$ cat config.mk
export PLATFORM = asap7
export DESIGN_NAME = tdm_mux_8x1
export DESIGN_NICKNAME = d
export VERILOG_FILES = /design/src/rtl/tdm_mux_8x1.sv
export SDC_FILE = /design/constraint.sdc
export NUM_CORES = 1
export LEC_CHECK = 0
export ABC_AREA = 1
export BUFFER_PORTS_ARGS = -buffer_cell BUFx2_ASAP7_75t_R
export CAP_MARGIN = 0
export CORE_ASPECT_RATIO = 1.5
export CORE_MARGIN = 1
export CORE_UTILIZATION = 35
export CORNER = WC
export CTS_CLUSTER_DIAMETER = 40
export DETAILED_ROUTE_END_ITERATION = 12
export SYNTH_ARGS = -nofsm -noshare
export SYNTH_HDL_FRONTEND = slang
export SYNTH_SLANG_ARGS = --single-unit
$ cat constraint.sdc
# times in ps, capacitances in fF
create_clock -name clk -period 2340 [get_ports clk]
set_input_delay 585 -clock clk [delete_from_list [all_inputs] [get_ports clk]]
set_output_delay 585 -clock clk [all_outputs]
set_load 1 [all_outputs]
$ cat src/rtl/tdm_mux_8x1.sv
// tdm_mux_8x1: round-robin 8-to-1 packet multiplexer.
// Merges eight valid/ready channels onto one output stream. Each output beat
// carries its source index (out_sel) so a downstream demux can steer it back.
// Beats of one packet (up to and including in_last) are never interleaved.
//
// Ports:
//   clk        rising-edge clock
//   rst_n      asynchronous active-low reset
//   in_valid   per-channel beat valid
//   in_data    channel i data at [i*DW +: DW]
//   in_last    per-channel last beat of packet
//   in_ready   per-channel beat accepted (at most one bit high)
//   out_valid  output beat valid
//   out_data   output beat data
//   out_sel    source channel of the output beat
//   out_last   output beat is last of its packet
//   out_ready  downstream accepts the output beat
//
// NCH is fixed at 8 because out_sel is 3 bits wide. No other value is supported.

module tdm_mux_8x1 #(
    parameter int unsigned DW  = 8,
    parameter int unsigned NCH = 8
) (
    input  logic              clk,
    input  logic              rst_n,
    input  logic [NCH-1:0]    in_valid,
    input  logic [NCH*DW-1:0] in_data,
    input  logic [NCH-1:0]    in_last,
    output logic [NCH-1:0]    in_ready,
    output logic              out_valid,
    output logic [DW-1:0]     out_data,
    output logic [2:0]        out_sel,
    output logic              out_last,
    input  logic              out_ready
);

    typedef enum logic {StArb, StLock} state_t;

    state_t     state;
    logic [2:0] ptr;
    logic [2:0] cur;

    logic       load_ok;
    logic       grant_found;
    logic [2:0] grant;
    logic [2:0] sel;
    logic       xfer;

    // The output register can take a beat when it is empty or draining now.
    assign load_ok = !out_valid || out_ready;

    // Round-robin scan starting at ptr; the first valid channel wins.
    always_comb begin
        logic [2:0] idx;
        grant_found = 1'b0;
        grant       = 3'd0;
        idx         = 3'd0;
        for (int k = 0; k < 8; k++) begin
            idx = ptr + 3'(k);
            if (!grant_found && in_valid[idx]) begin
                grant_found = 1'b1;
                grant       = idx;
            end
        end
    end

    assign sel = (state == StArb) ? grant : cur;

    always_comb begin
        in_ready = '0;
        if (state == StArb) begin
            if (grant_found && load_ok) begin
                in_ready[grant] = 1'b1;
            end
        end else begin
            in_ready[cur] = in_valid[cur] && load_ok;
        end
    end

    assign xfer = |in_ready;

    always_ff @(posedge clk or negedge rst_n) begin
        if (!rst_n) begin
            state     <= StArb;
            ptr       <= 3'd0;
            cur       <= 3'd0;
            out_valid <= 1'b0;
            out_data  <= '0;
            out_sel   <= 3'd0;
            out_last  <= 1'b0;
        end else begin
            // Output register: load replaces a draining beat in the same cycle.
            if (xfer) begin
                out_valid <= 1'b1;
                out_data  <= in_data[32'(sel) * DW +: DW];
                out_sel   <= sel;
                out_last  <= in_last[sel];
            end else if (out_ready) begin
                out_valid <= 1'b0;
            end

            unique case (state)
                StArb: begin
                    if (xfer) begin
                        cur <= grant;
                        if (in_last[grant]) begin
                            ptr <= grant + 3'd1;
                        end else begin
                            state <= StLock;
                        end
                    end
                end
                StLock: begin
                    if (xfer && in_last[cur]) begin
                        ptr   <= cur + 3'd1;
                        state <= StArb;
                    end
                end
                default: state <= StArb;
            endcase
        end
    end

endmodule

Word level (Yosys, flattened, before mapping)
Index checks and enable logic that the tools add are counted.
{ "classes": {"n_addsub": 9, "magnitude_cmp": 13, "eq_ne": 3, "n_shift": 1, "muxes": 57, "n_bitwise": 2, "n_reduce_logical": 25} }
{ "op_table": {"columns": ["cell", "count"], "rows": [
  ["$shiftx A64 B7 Y8", 1],
  ["$lt A3 B4 Y1 const B", 11],
  ["$bmux W1 S3", 12],
  ["$mux W3", 12],
  ["$mux W1", 27],
  ["$mux W8", 2],
  ["$add A3 B3 Y3 const B", 4],
  ["$logic_and A1 B1 Y1", 12],
  ["$add A3 B1 Y3 const B", 3],
  ["$and A8 B8 Y8", 1],
  ["$logic_not A1 Y1", 8],
  ["$reduce_or A8 Y1", 1],
  ["$add A3 B2 Y3 const B", 2],
  ["$demux W1 S3", 2],
  ["$ge A3 B1 Y1 const B", 2],
  ["$pmux W3 S2", 1],
  ["$ne A2 B1 Y1 const B", 2],
  ["$reduce_and A3 Y1", 1],
  ["$ne A2 B2 Y1 const B", 1],
  ["$pmux W1 S2", 1],
  ["$reduce_and A2 Y1", 1],
  ["$reduce_bool A2 Y1", 1],
  ["$logic_or A1 B1 Y1", 1],
  ["$not A1 Y1", 1]
]} }
{ "word_totals": {"register_bits": 20, "inputBits": 83, "out_inout_bits": 21, "elab_cells": 117} }

Logic depth before layout (Yosys ltp)
Gate-level depths: netlist of the first run.
{ "depth": {"word_depth": 34, "mapped_depth": 22, "ltp_nobuf": 20} }

Least setup slack after synthesis of the first run
Ideal clock, no wire load.
{ "synth_timing": {"kind": "input-to-output", "start": "input in_valid[2]", "end": "output in_ready[1]", "t_arrival_ps": 1017.9, "t_required_ps": 1755.0, "slack_ps": 737.1, "cell_stages": 14, "path_buffers": 0, "path_cell_list": "NAND2x1 > AOI21x1 > OAI21x1 > NAND2x1 > NOR2x1 > NAND3x2 > NOR2x2 > NAND3x1 > INVx2 > AOI21x1 > INVx3 > NOR2x2 > INVx4 > OAI21x1"} }
{ "synth_via": {"elab_chain_cells": 30, "word_cells_on_any_way": 58, "cone_classes": "order compare: 2; mux: 38; bitwise: 1; reduce/logical: 17"} }
{ "synth_lines": {"columns": ["item", "line", "rtl"], "rows": [
  ["from (decl)", "27", "input logic [NCH-1:0] in_valid,"],
  ["$bmux W1 S3", "61", "if (!grant_found && in_valid[idx]) begin"],
  ["$mux W1 (implied by the code)", "61", null],
  ["$mux W1", "61", null],
  ["$logic_not A1 Y1", "61", null],
  ["$logic_and A1 B1 Y1", "61", null],
  ["$mux W1", "61", null],
  ["$logic_not A1 Y1", "61", null],
  ["$logic_and A1 B1 Y1", "61", null],
  ["[14 not listed]", null, null],
  ["$logic_and A1 B1 Y1", "61", null],
  ["$mux W3", "61", null],
  ["$lt A3 B4 Y1 (implied by the code) / $ge A3 B1 Y1 (equally long branches)", "74", "in_ready[grant] = 1'b1;"],
  ["$logic_and A1 B1 Y1 (implied by the code)", "74", null],
  ["$mux W1 (implied by the code)", "74", null],
  ["$demux W1 S3", "74", null],
  ["$mux W8", "73", "if (grant_found && load_ok) begin"],
  ["$mux W8 (*)", "72", "if (state == StArb) begin"],
  ["to (decl)", "30", "output logic [NCH-1:0] in_ready,"]
]} }
Every way passes the cells marked *; elsewhere a longest branch is shown, timed or not. The select of a mux whose other input is x is not followed.

Final worst setup path of the first run
{ "layout_timing": {"start": "input in_valid[2]", "end": "output in_ready[6]"} }
The elaborated chain is that of the path after synthesis.

==> results.sh, run 1 <==
export IMPL_slew_viol_final=0
export IMPL_yosysSeqAreaShare_pct=12.94
export IMPL_hold_violations=0
export IMPL_final_nets=737
export IMPL_grt_pass1_wl_um=2316
export IMPL_io_buffers=103
export IMPL_wire_per_inst_um=1.891
export IMPL_cts_hold_buffers=0
export IMPL_fmax_mhz=565.8
export IMPL_synth_area_leaders="NAND2x1 (16%), AOI21x1 (14%), DFFASRHQNx1 (13%)"
export IMPL_drive_above_1_share_pct=28.64
export IMPL_insertion_delay_ps=75
export IMPL_seq_area_um2=7.582
export IMPL_grt_overflow=0
export IMPL_cp_arrival_ps=1182
export IMPL_ant_nets=0
export IMPL_antenna_cells=0
export IMPL_synth_seq_cells=20
export IMPL_numCtsBuffers=3
export IMPL_fp_row_count=58
export IMPL_drc=0
export IMPL_status="finished, final reports clean"
export IMPL_worst_setup_path_start_kind="input pin"
export IMPL_cts_root_buf="BUFx4"
export IMPL_relSlewSlack_pct=11.95
export IMPL_fin_crit_sh_pct=75.53
export IMPL_hpwl_um=1266
export IMPL_final_cell_area_um2=68.16
export IMPL_ioPinCount=104
export IMPL_finalCriticalPeriod_ps=1767
export IMPL_viasPerCell=6.196
export IMPL_worst_pin_slew_ps=281.7
export IMPL_m4_length_um=126
export IMPL_die_x_um=12.56
export IMPL_die_area_um2=224.1
export IMPL_grt_pass1_vias=4797
export IMPL_reg2reg_to="out_last"
export IMPL_worst_hold_path_type="reg -> reg"
export IMPL_dpl_cell_count=765
export IMPL_worstPathRequired_ps=1755
export IMPL_whs_ps=102.0
export IMPL_cts_post_setup_buffers_inserted=0
export IMPL_skew_ps=4.923
export IMPL_worstSetupPathType="in -> out"
export IMPL_wl_m3_um=832
export IMPL_hold_path_endpoint="out_sel[2]"
export IMPL_path_delay_family="simple AND/OR/NAND/NOR gates"
export IMPL_grt_max_degree=42
export IMPL_end_kind="primary output"
export IMPL_die_h_um=17.84
export IMPL_worstPathMaxFanout=12
export IMPL_stdcell_count=769
export IMPL_syn_instance_count=546
export IMPL_syn_area_um2=58.57
export IMPL_multiInputGateArea_um2=44.75
export IMPL_cts_tree="done"
export IMPL_path_cells="BUFx2, NAND2x1, AOI21x1, OA21x2, NOR2x1, INVx1, NOR2x2, NAND3x1, NAND2x1, OAI21x1, NAND2x1, OAI21x1, BUFx2"
export IMPL_grtUsageTotal_pct=7.812
export IMPL_m2_length_um=455
export IMPL_core_area_um2=164.9
export IMPL_r2r_start="ptr[0]"
export IMPL_cts_resized=0
export IMPL_hp_start="out_sel[2]"
export IMPL_cts_sinks=20
export IMPL_synth_top_area_cell="NAND2x1"
export IMPL_start_util_pct=35.52
export IMPL_crit_path_max_incr_delay_ps=87
export IMPL_ys_warn_count=1
export IMPL_clk_path_buf_depth=2
export IMPL_setup_viol=0
export IMPL_vias=4765
export IMPL_initialDrtViolationCount=64
export IMPL_path_buf_inv=3
export IMPL_whs_path_depth=2
export IMPL_place_area_um2=67.78
export IMPL_synthDistinctLibCells=35
export IMPL_detail_route_first_pass_iterations=4
export IMPL_synth_top_area_share_pct=16.13
export IMPL_worst_r2r_setup_slack_ps=1189
export IMPL_syn2layout_area_growth_pct=16.38
export IMPL_rsz0062_at_grt="no"
export IMPL_max_cap_viol_count=0
export IMPL_clk_pin_slew_ps=36
export IMPL_htreeDepth=1
export IMPL_finalWirelength_um=1454
export IMPL_place_gp_congestion=0.5933
export IMPL_cp_common_cell="NAND2x1"
export IMPL_fin_tns_setup_ps=0
export IMPL_crit_slowest_cell="NAND2x1"
export IMPL_avgSynthCellArea_um2=0.1073
export IMPL_fill_cells=930
export IMPL_reg2reg_depth=19
-- worst max-delay path by stage --
stage | start | to | slack (ps) | cells past startpoint
6_report | in_valid[2] | in_ready[6] | 573 | 13
3_5_place_dp | in_valid[2] | in_ready[6] | 582 | 13
5_1_grt | in_valid[2] | in_ready[6] | 553 | 13
4_1_cts | in_valid[2] | in_ready[6] | 580 | 13
3_3_place_gp | in_valid[2] | in_ready[1] | 600 | 14
2_1_floorplan | in_valid[2] | in_ready[1] | 737 | 14
-- cell usage in the layout, fill, tap and decap left out, types with 5 or more instances in the layout --
cell type | Yosys | final
OA21x2 | 13 | 13
NAND2x1 | 108 | 108
TIEHIx1 | 1 | 20
BUFx2 | 13 | 108
INVx1 | 55 | 55
NOR2x2 | 7 | 7
DFFASRHQNx1 | 20 | 20
NOR2x1 | 73 | 73
INVx2 | 7 | 7
AOI21x1 | 69 | 69
OAI21x1 | 59 | 59
XOR2x2 | 5 | 5
AND2x2 | 18 | 18
AO21x1 | 43 | 43
NAND2x2 | 13 | 13
NAND3x1 | 6 | 6
-- metrics by stage --
step | utilization (%) | setup WS [ps]
floorplan | - | 737.1
global placement | 41.11 | 600.4
detailed placement | 41.11 | 582.4
CTS | 41.34 | 580.2
global route | 41.34 | 553.0
finish | 41.34 | 572.6
-- layer usage --
layer | up-vias | part of all wire, % | track usage, %
M7 | - | 0 | 0
M6 | 0 | 0 | 0
M5 | 0 | 2.7 | 1.304
M4 | 46 | 8.7 | 2.523
M3 | 254 | 57 | 19.29
M2 | 2514 | 31 | 14.08
M1 | 1951 | - | -
-- logic make-up after synthesis --
family / after synthesis / share of synthesized area, %
xor+xnor: 6 / 1.643
compound gates: 193 / 36.35
buf+inv: 92 / 10.58
simple gates: 234 / 38.41
other cells: 1 / 0.07468
flops: 20 / 12.94
-- synth_stat cells --
cell and n:
DFFASRHQNx1 20, BUFx12f 5, INVx5 1, INVx2 7, NOR2x2 7, XOR2x2 5
NOR2x1 73, OR2x2 1, AO21x1 43, NAND3x1 6, NOR3x1 3, NAND2x1 108
AOI22x1 1, OR3x1 3, AOI21x1 69, BUFx2 13, NAND3x2 1, INVx4 2
AO21x2 2, INVx1 55, NAND2x2 13, BUFx3 5, OA21x2 13, OAI22x1 1
OAI21x1 59, AND3x1 1, OA211x2 1, BUFx6f 1, TIEHIx1 1, AND2x2 18
INVx3 2, XNOR2x2 1, AOI211x1 3, BUFx4f 1, AO22x1 1
-- flip-flops by register name, summed over array words and instances, names as in the netlist --
name,cells
out_data,8
state,1
out_sel,3
out_last,1
out_valid,1
cur,3
ptr,3
-- worst register-to-register path: stages, from the launching register on --
cell and delay, ps:
DFFASRHQNx1 89, BUFx2 91, INVx3 74, NAND2x1 38
AOI21x1 30, OAI21x1 26, NAND2x1 42, NOR2x1 44
NAND3x2 42, NOR2x2 33, NAND3x1 34, AOI21x1 44
AOI21x1 100, AOI21x1 34, BUFx2 84, INVx1 168
OAI21x1 52, AOI21x1 30, NOR2x1 39, OAI21x1 25
-- layout make-up --
class	instances	share of cell area, %
repair buffers	109	11.68
well taps	116	4.963
inverters	67	4.749
clock buffers	3	0.4492
multi-input cells	433	65.65
flip-flops and latches	20	11.12
clock inverters	1	0.1070
tie cells	20	1.283
Power of run 1 is not shown: default switching activity piles up to over one toggle a cycle in this logic, so the estimate is an artifact.
==> inputs of run 2 (changes only) <==
--- a/config.mk
+++ b/config.mk
@@ -5,7 +5,7 @@
 export SDC_FILE = /design/constraint.sdc
 export NUM_CORES = 1
 export LEC_CHECK = 0
-export ABC_AREA = 1
+export ABC_AREA = 0
 export BUFFER_PORTS_ARGS = -buffer_cell BUFx2_ASAP7_75t_R
 export CAP_MARGIN = 0
 export CORE_ASPECT_RATIO = 1.5
==> constraint.sdc (replaced) <==
# times in ps, capacitances in fF
create_clock -name clk -period 1570 [get_ports clk]
set_input_delay 392.5 -clock clk [delete_from_list [all_inputs] [get_ports clk]]
set_output_delay 392.5 -clock clk [all_outputs]
set_load 1 [all_outputs]
==> run 2 against run 1 <==
Effect of this change:
- flip-flop and latch count did not move
- first-iteration DRC count increased by 31%
- non-clock buffer count shrank 4
- sequential share of layout area increased by 2.1 points
- register-to-register slack got worse by 620 ps
- hold slack worse by 18 ps
- synthesized area fell by 19%
- die area is 17% lower
- global-route usage is 0.22 points higher
==> results.sh, run 2 <==
export IMPL_synth_adder_area_share_pct=0
export IMPL_synth_compound_area_share_pct=41.60
export IMPL_drc=0
export IMPL_finalCriticalPeriod_ps=1370
export IMPL_syn_instance_count=403
export IMPL_worst_pin_slew_ps=212.1
export IMPL_fin_tns_setup_ps=0
export IMPL_die_area_um2=187.1
export IMPL_worstSetupPathType="in -> out"
export IMPL_hpwl_um=1075
export IMPL_synthFlopType="DFFASRHQNx1"
export IMPL_rsz0062_at_grt="no"
export IMPL_cts_sinks=20
export IMPL_skew_ps=3.474
export IMPL_hp_start="out_last"
export IMPL_ys_warn_count=1
export IMPL_fill_cells=770
export IMPL_detail_route_first_pass_iterations=6
export IMPL_core_area_um2=132.7
export IMPL_synth_comb_area_leader="compound AO/OA/AOI/OAI gates"
export IMPL_cp_arrival_ps=977
export IMPL_whs_path_depth=1
export IMPL_hold_violations=0
export IMPL_synthXorXnorAreaFrac_pct=2.366
export IMPL_multiInputGateArea_um2=36.36
export IMPL_seq_area_um2=7.582
export IMPL_worstPathMaxFanout=5
export IMPL_die_x_um=11.51
export IMPL_setup_viol=0
export IMPL_reg2reg_to="out_data[4]"
export IMPL_cts_root_buf="BUFx4"
export IMPL_start_util_pct=35.77
export IMPL_synth_common_cells="AND2x2 (61), NAND2x1 (37), AO21x1 (36)"
export IMPL_die_h_um=16.26
export IMPL_relSlewSlack_pct=33.72
export IMPL_cts_tree="done"
export IMPL_finalWirelength_um=1266
export IMPL_wire_per_inst_um=2.079
export IMPL_status="finished, final reports clean"
export IMPL_grtUsageTotal_pct=8.029
export IMPL_syn_area_um2=47.46
export IMPL_hold_path_endpoint="out_last"
export IMPL_final_nets=589
export IMPL_yosysSeqAreaShare_pct=15.98
export IMPL_grt_pass1_wl_um=1962
export IMPL_avgSynthCellArea_um2=0.1178
export IMPL_htreeDepth=1
export IMPL_numCtsBuffers=3
export IMPL_final_common_cell="BUFx2"
export IMPL_max_cap_viol_count=0
export IMPL_slew_viol_final=0
export IMPL_synth_top_area_share_pct=15.98
export IMPL_cts_post_setup_buffers_inserted=0
export IMPL_syn2layout_area_growth_pct=20.77
export IMPL_r2r_start="ptr[0]"
export IMPL_worstPathRequired_ps=1178
export IMPL_synth_seq_cells=20
export IMPL_fmax_mhz=730.1
export IMPL_vias=4187
export IMPL_worst_setup_path_start_kind="input pin"
export IMPL_worst_hold_path_type="reg -> reg"
export IMPL_synth_top_area_cell="DFFASRHQNx1"
export IMPL_yosys_area_share_simple_pct=32.66
export IMPL_initialDrtViolationCount=84
export IMPL_synthDistinctLibCells=43
export IMPL_final_cell_mix="BUFx2 (105), AND2x2 (61), NAND2x1 (37)"
export IMPL_fp_row_count=52
export IMPL_yosysMostFrequentCell="AND2x2"
export IMPL_insertion_delay_ps=74
export IMPL_cts_resized=0
export IMPL_end_kind="primary output"
export IMPL_cts_hold_buffers=0
export IMPL_synth_area_leaders="DFFASRHQNx1 (16%), AND2x2 (11%), NAND2x1 (6.8%)"
export IMPL_clk_pin_slew_ps=33
export IMPL_clk_path_buf_depth=2
export IMPL_ant_nets=0
export IMPL_place_gp_congestion=0.5903
export IMPL_synthArstFlopShare_pct=100.0
export IMPL_grt_pass1_vias=4214
export IMPL_viasPerCell=6.875
export IMPL_worst_r2r_setup_slack_ps=568
export IMPL_drive_above_1_share_pct=49.11
export IMPL_largest_register_ffs=8
export IMPL_grt_overflow=0
export IMPL_antenna_cells=0
export IMPL_reg2reg_depth=11
export IMPL_fin_crit_sh_pct=87.24
export IMPL_ioPinCount=104
export IMPL_io_buffers=103
export IMPL_grt_max_degree=37
export IMPL_top_register="out_data"
## run 2: cell count changes after synthesis, moves of 22 or more
cell	delta
NAND2x1	-71
NOR2x1	-61
AOI21x1	-60
OAI21x1	-52
AND2x2	+43
INVx1	-26
OA211x2	+22
## run 2: worst max-delay path by stage
stage / startpoint / end / slack (ps) / cells past startpoint
6_report: in_valid[5] / in_ready[0] / 200 / 10
5_1_grt: in_valid[5] / in_ready[0] / 185 / 10
4_1_cts: in_valid[5] / in_ready[0] / 203 / 10
3_5_place_dp: in_valid[5] / in_ready[0] / 203 / 10
3_3_place_gp: in_valid[5] / in_ready[0] / 209 / 10
2_1_floorplan: in_valid[5] / in_ready[3] / 287 / 9
## run 2: per-layer routing
| layer | share of wire, % | global-route usage (%) | wire length, um | vias to the layer above |
|---|---|---|---|---|
| M5 | 5.0 | 2.840 | 63 | 0 |
| M6 | 0 | 0 | 0 | 0 |
| M1 | - | - | - | 1659 |
| M2 | 30 | 13.48 | 382 | 2242 |
| M7 | 0 | 0 | 0 | - |
| M3 | 58 | 19.98 | 729 | 225 |
| M4 | 7.2 | 1.989 | 91 | 61 |
## run 2: worst max-delay path, stage by stage
cell,delay (ps)
BUFx2,25
AND2x2,34
AO21x1,55
AO221x1,62
OR4x1,70
OR5x1,101
AO32x1,75
AND2x2,46
AO32x1,67
BUFx2,45
## run 2: cells by family after synthesis
family                 Yosys count
AND/OR/NAND/NOR                166
AO/OA/AOI/OAI                  153
buffers and inverters           56
flip-flops                      20
XOR/XNOR                         7
other                            1
## run 2: stage by stage
| step | cells | util (%) | worst slack, ps | hold WS [ps] | cell area [um2] |
|---|---|---|---|---|---|
| 2_1_floorplan | 422 | - | 287.2 | 79.79 | 48.29 |
| 3_3_place_gp | 605 | 42.84 | 209.4 | 83.66 | 56.83 |
| 3_5_place_dp | 605 | 42.84 | 202.9 | 83.25 | 56.83 |
| 4_1_cts | 609 | 43.20 | 202.8 | 84.63 | 57.31 |
| 5_1_grt | 609 | 43.20 | 185.0 | 88.97 | 57.31 |
| 6_report | 609 | 43.20 | 200.3 | 84.31 | 57.31 |
## run 2: layout make-up
| cell class | instances | share of cell area [%] |
|---|---|---|
| clock buffer | 4 | 0.8395 |
| inverter | 30 | 2.315 |
| multi-input combinational | 326 | 63.44 |
| sequential | 20 | 13.23 |
| tap | 104 | 5.291 |
| tie | 20 | 1.526 |
| timing repair buffer | 105 | 13.36 |
Power of run 2 is left out for the same reason.
==> inputs of run 3 (changes only) <==
==> constraint.sdc (replaced) <==
# times in ps, capacitances in fF
create_clock -name clk -period 1570 [get_ports clk]
set_input_delay 235.5 -clock clk [delete_from_list [all_inputs] [get_ports clk]]
set_output_delay 235.5 -clock clk [all_outputs]
set_load 1 [all_outputs]
==> run 3 against run 2 <==
Effect of this change:
- hold slack got worse by 0.30 ps
- register-to-register slack improved by 10 ps
- critical path depth fell by 1
- clock-buffer cell count fell by 1
- sequential share of layout area barely moved
- critical path type is now reg -> out
- largest cell class unchanged
==> results.sh, run 3 (same netlist as run 2, synthesis figures left out) <==
export IMPL_cts_tree="done"
export IMPL_fmax_mhz=860.9
export IMPL_worst_pin_slew_ps=204.5
export IMPL_grt_util_m3_pct=19.70
export IMPL_cp_arrival_ps=926
export IMPL_top_register="out_data"
export IMPL_drc=0
export IMPL_m2_usage_pct=13.78
export IMPL_hp_start="out_last"
export IMPL_grtUsageTotal_pct=8.116
export IMPL_worst_r2r_setup_slack_ps=579
export IMPL_end_kind="primary output"
export IMPL_grt_max_degree=37
export IMPL_final_common_cell="BUFx2"
export IMPL_worst_hold_path_type="reg -> reg"
export IMPL_viasPerCell=6.833
export IMPL_fin_tns_setup_ps=0
export IMPL_hpwl_um=1078
export IMPL_die_h_um=16.26
export IMPL_r2r_start="ptr[0]"
export IMPL_clk_pin_slew_ps=36
export IMPL_whs_path_depth=1
export IMPL_hold_path_endpoint="out_last"
export IMPL_insertion_delay_ps=76
export IMPL_grt_pass1_wl_um=1979
export IMPL_numCtsBuffers=3
export IMPL_cts_sinks=20
export IMPL_m4_usage_pct=2.052
export IMPL_antenna_cells=0
export IMPL_worstPathMaxFanout=16
export IMPL_reg2reg_depth=11
export IMPL_detail_route_first_pass_iterations=4
export IMPL_worstSetupPathType="reg -> out"
export IMPL_core_area_um2=132.7
export IMPL_rsz0062_at_grt="no"
export IMPL_hold_violations=0
export IMPL_status="finished, final reports clean"
export IMPL_clk_path_buf_depth=2
export IMPL_grt_pass1_vias=4113
export IMPL_setup_viol=0
export IMPL_initialDrtViolationCount=79
export IMPL_place_gp_congestion=0.5836
export IMPL_relSlewSlack_pct=36.10
export IMPL_cts_hold_buffers=0
export IMPL_grt_overflow=0
export IMPL_final_nets=589
export IMPL_cts_post_setup_buffers_inserted=0
export IMPL_fin_crit_sh_pct=73.98
export IMPL_io_buffers=103
export IMPL_cts_root_buf="BUFx4"
export IMPL_wire_per_inst_um=2.108
export IMPL_htreeDepth=1
export IMPL_start_util_pct=35.77
export IMPL_worst_setup_path_start_kind="flop"
export IMPL_ioPinCount=104
export IMPL_crit_path_max_incr_delay_ps=175
export IMPL_busiest_layer="M3"
export IMPL_cts_resized=0
export IMPL_vias=4161
export IMPL_drive_above_1_share_pct=49.11
export IMPL_max_cap_viol_count=0
export IMPL_crit_slowest_cell="DFFASRHQNx1"
export IMPL_finalWirelength_um=1284
export IMPL_die_x_um=11.51
export IMPL_ant_nets=0
export IMPL_finalCriticalPeriod_ps=1162
export IMPL_die_area_um2=187.1
export IMPL_path_cells="INVx1, OA211x2, OR3x1, AND2x2, OR5x1, AO32x1, AND2x2, AO32x1, BUFx2"
export IMPL_slew_viol_final=0
export IMPL_skew_ps=4.611
export IMPL_final_cell_mix="BUFx2 (105), AND2x2 (61), NAND2x1 (37)"
export IMPL_worstPathRequired_ps=1335
export IMPL_syn2layout_area_growth_pct=20.55
export IMPL_largest_register_ffs=8
export IMPL_fp_row_count=52
export IMPL_reg2reg_to="out_data[4]"
[run 3: changes by cell type in the layout (fill, tap and decap cells not counted), sizes merged]
cell | previous run | this run
BUF | 109 | 108
INV | 30 | 31
[run 3: how the worst max path moves through the flow]
| stage | slack (ps) | end | start | cells past startpoint |
|---|---|---|---|---|
| 6_report | 408 | in_ready[0] | ptr[0] | 9 |
| 5_1_grt | 386 | in_ready[0] | ptr[0] | 9 |
| 4_1_cts | 414 | in_ready[0] | ptr[0] | 9 |
| 3_5_place_dp | 505 | in_ready[0] | ptr[0] | 9 |
| 3_3_place_gp | 519 | in_ready[0] | ptr[0] | 9 |
| 2_1_floorplan | 601 | in_ready[3] | in_valid[5] | 9 |
[run 3: final cells by class]
| type | instances | area (um2) |
|---|---|---|
| Clock buffer | 3 | 0.3062 |
| Clock inverter | 1 | 0.07290 |
| Fill cell | 752 | 75.47 |
| Inverter | 30 | 1.327 |
| Multi-Input combinational cell | 326 | 36.36 |
| Sequential cell | 20 | 7.582 |
| Tap cell | 104 | 3.033 |
| Tie cell | 20 | 0.8748 |
| Timing Repair Buffer | 105 | 7.655 |
[run 3: critical path: cells and delay by family (launching register included)]
kind            cells  cell delay [ps]
compound gates      3              256
buf+inv             2              178
simple gates        4              237
flops               1              175
[run 3: through the flow]
| step | worst slack (ps) | utilization (%) | cell area [um2] | hold WS, ps | instances |
|---|---|---|---|---|---|
| 6_report | 408.5 | 43.12 | 57.21 | 84.00 | 609 |
| 5_1_grt | 386.3 | 43.12 | 57.21 | 87.46 | 609 |
| 4_1_cts | 413.9 | 43.12 | 57.21 | 84.42 | 609 |
| 3_5_place_dp | 505.0 | 42.84 | 56.83 | 83.23 | 605 |
| 3_3_place_gp | 519.4 | 42.84 | 56.83 | 83.75 | 605 |
| 2_1_floorplan | 601.2 | - | 48.29 | 79.79 | 422 |
[run 3: routing by layer]
layer	up-vias	routed length (um)
M1	1659	-
M2	2186	384
M3	247	724
M4	69	100
M5	0	75
M6	0	0
M7	-	0
Power of run 3 is left out for the same reason.
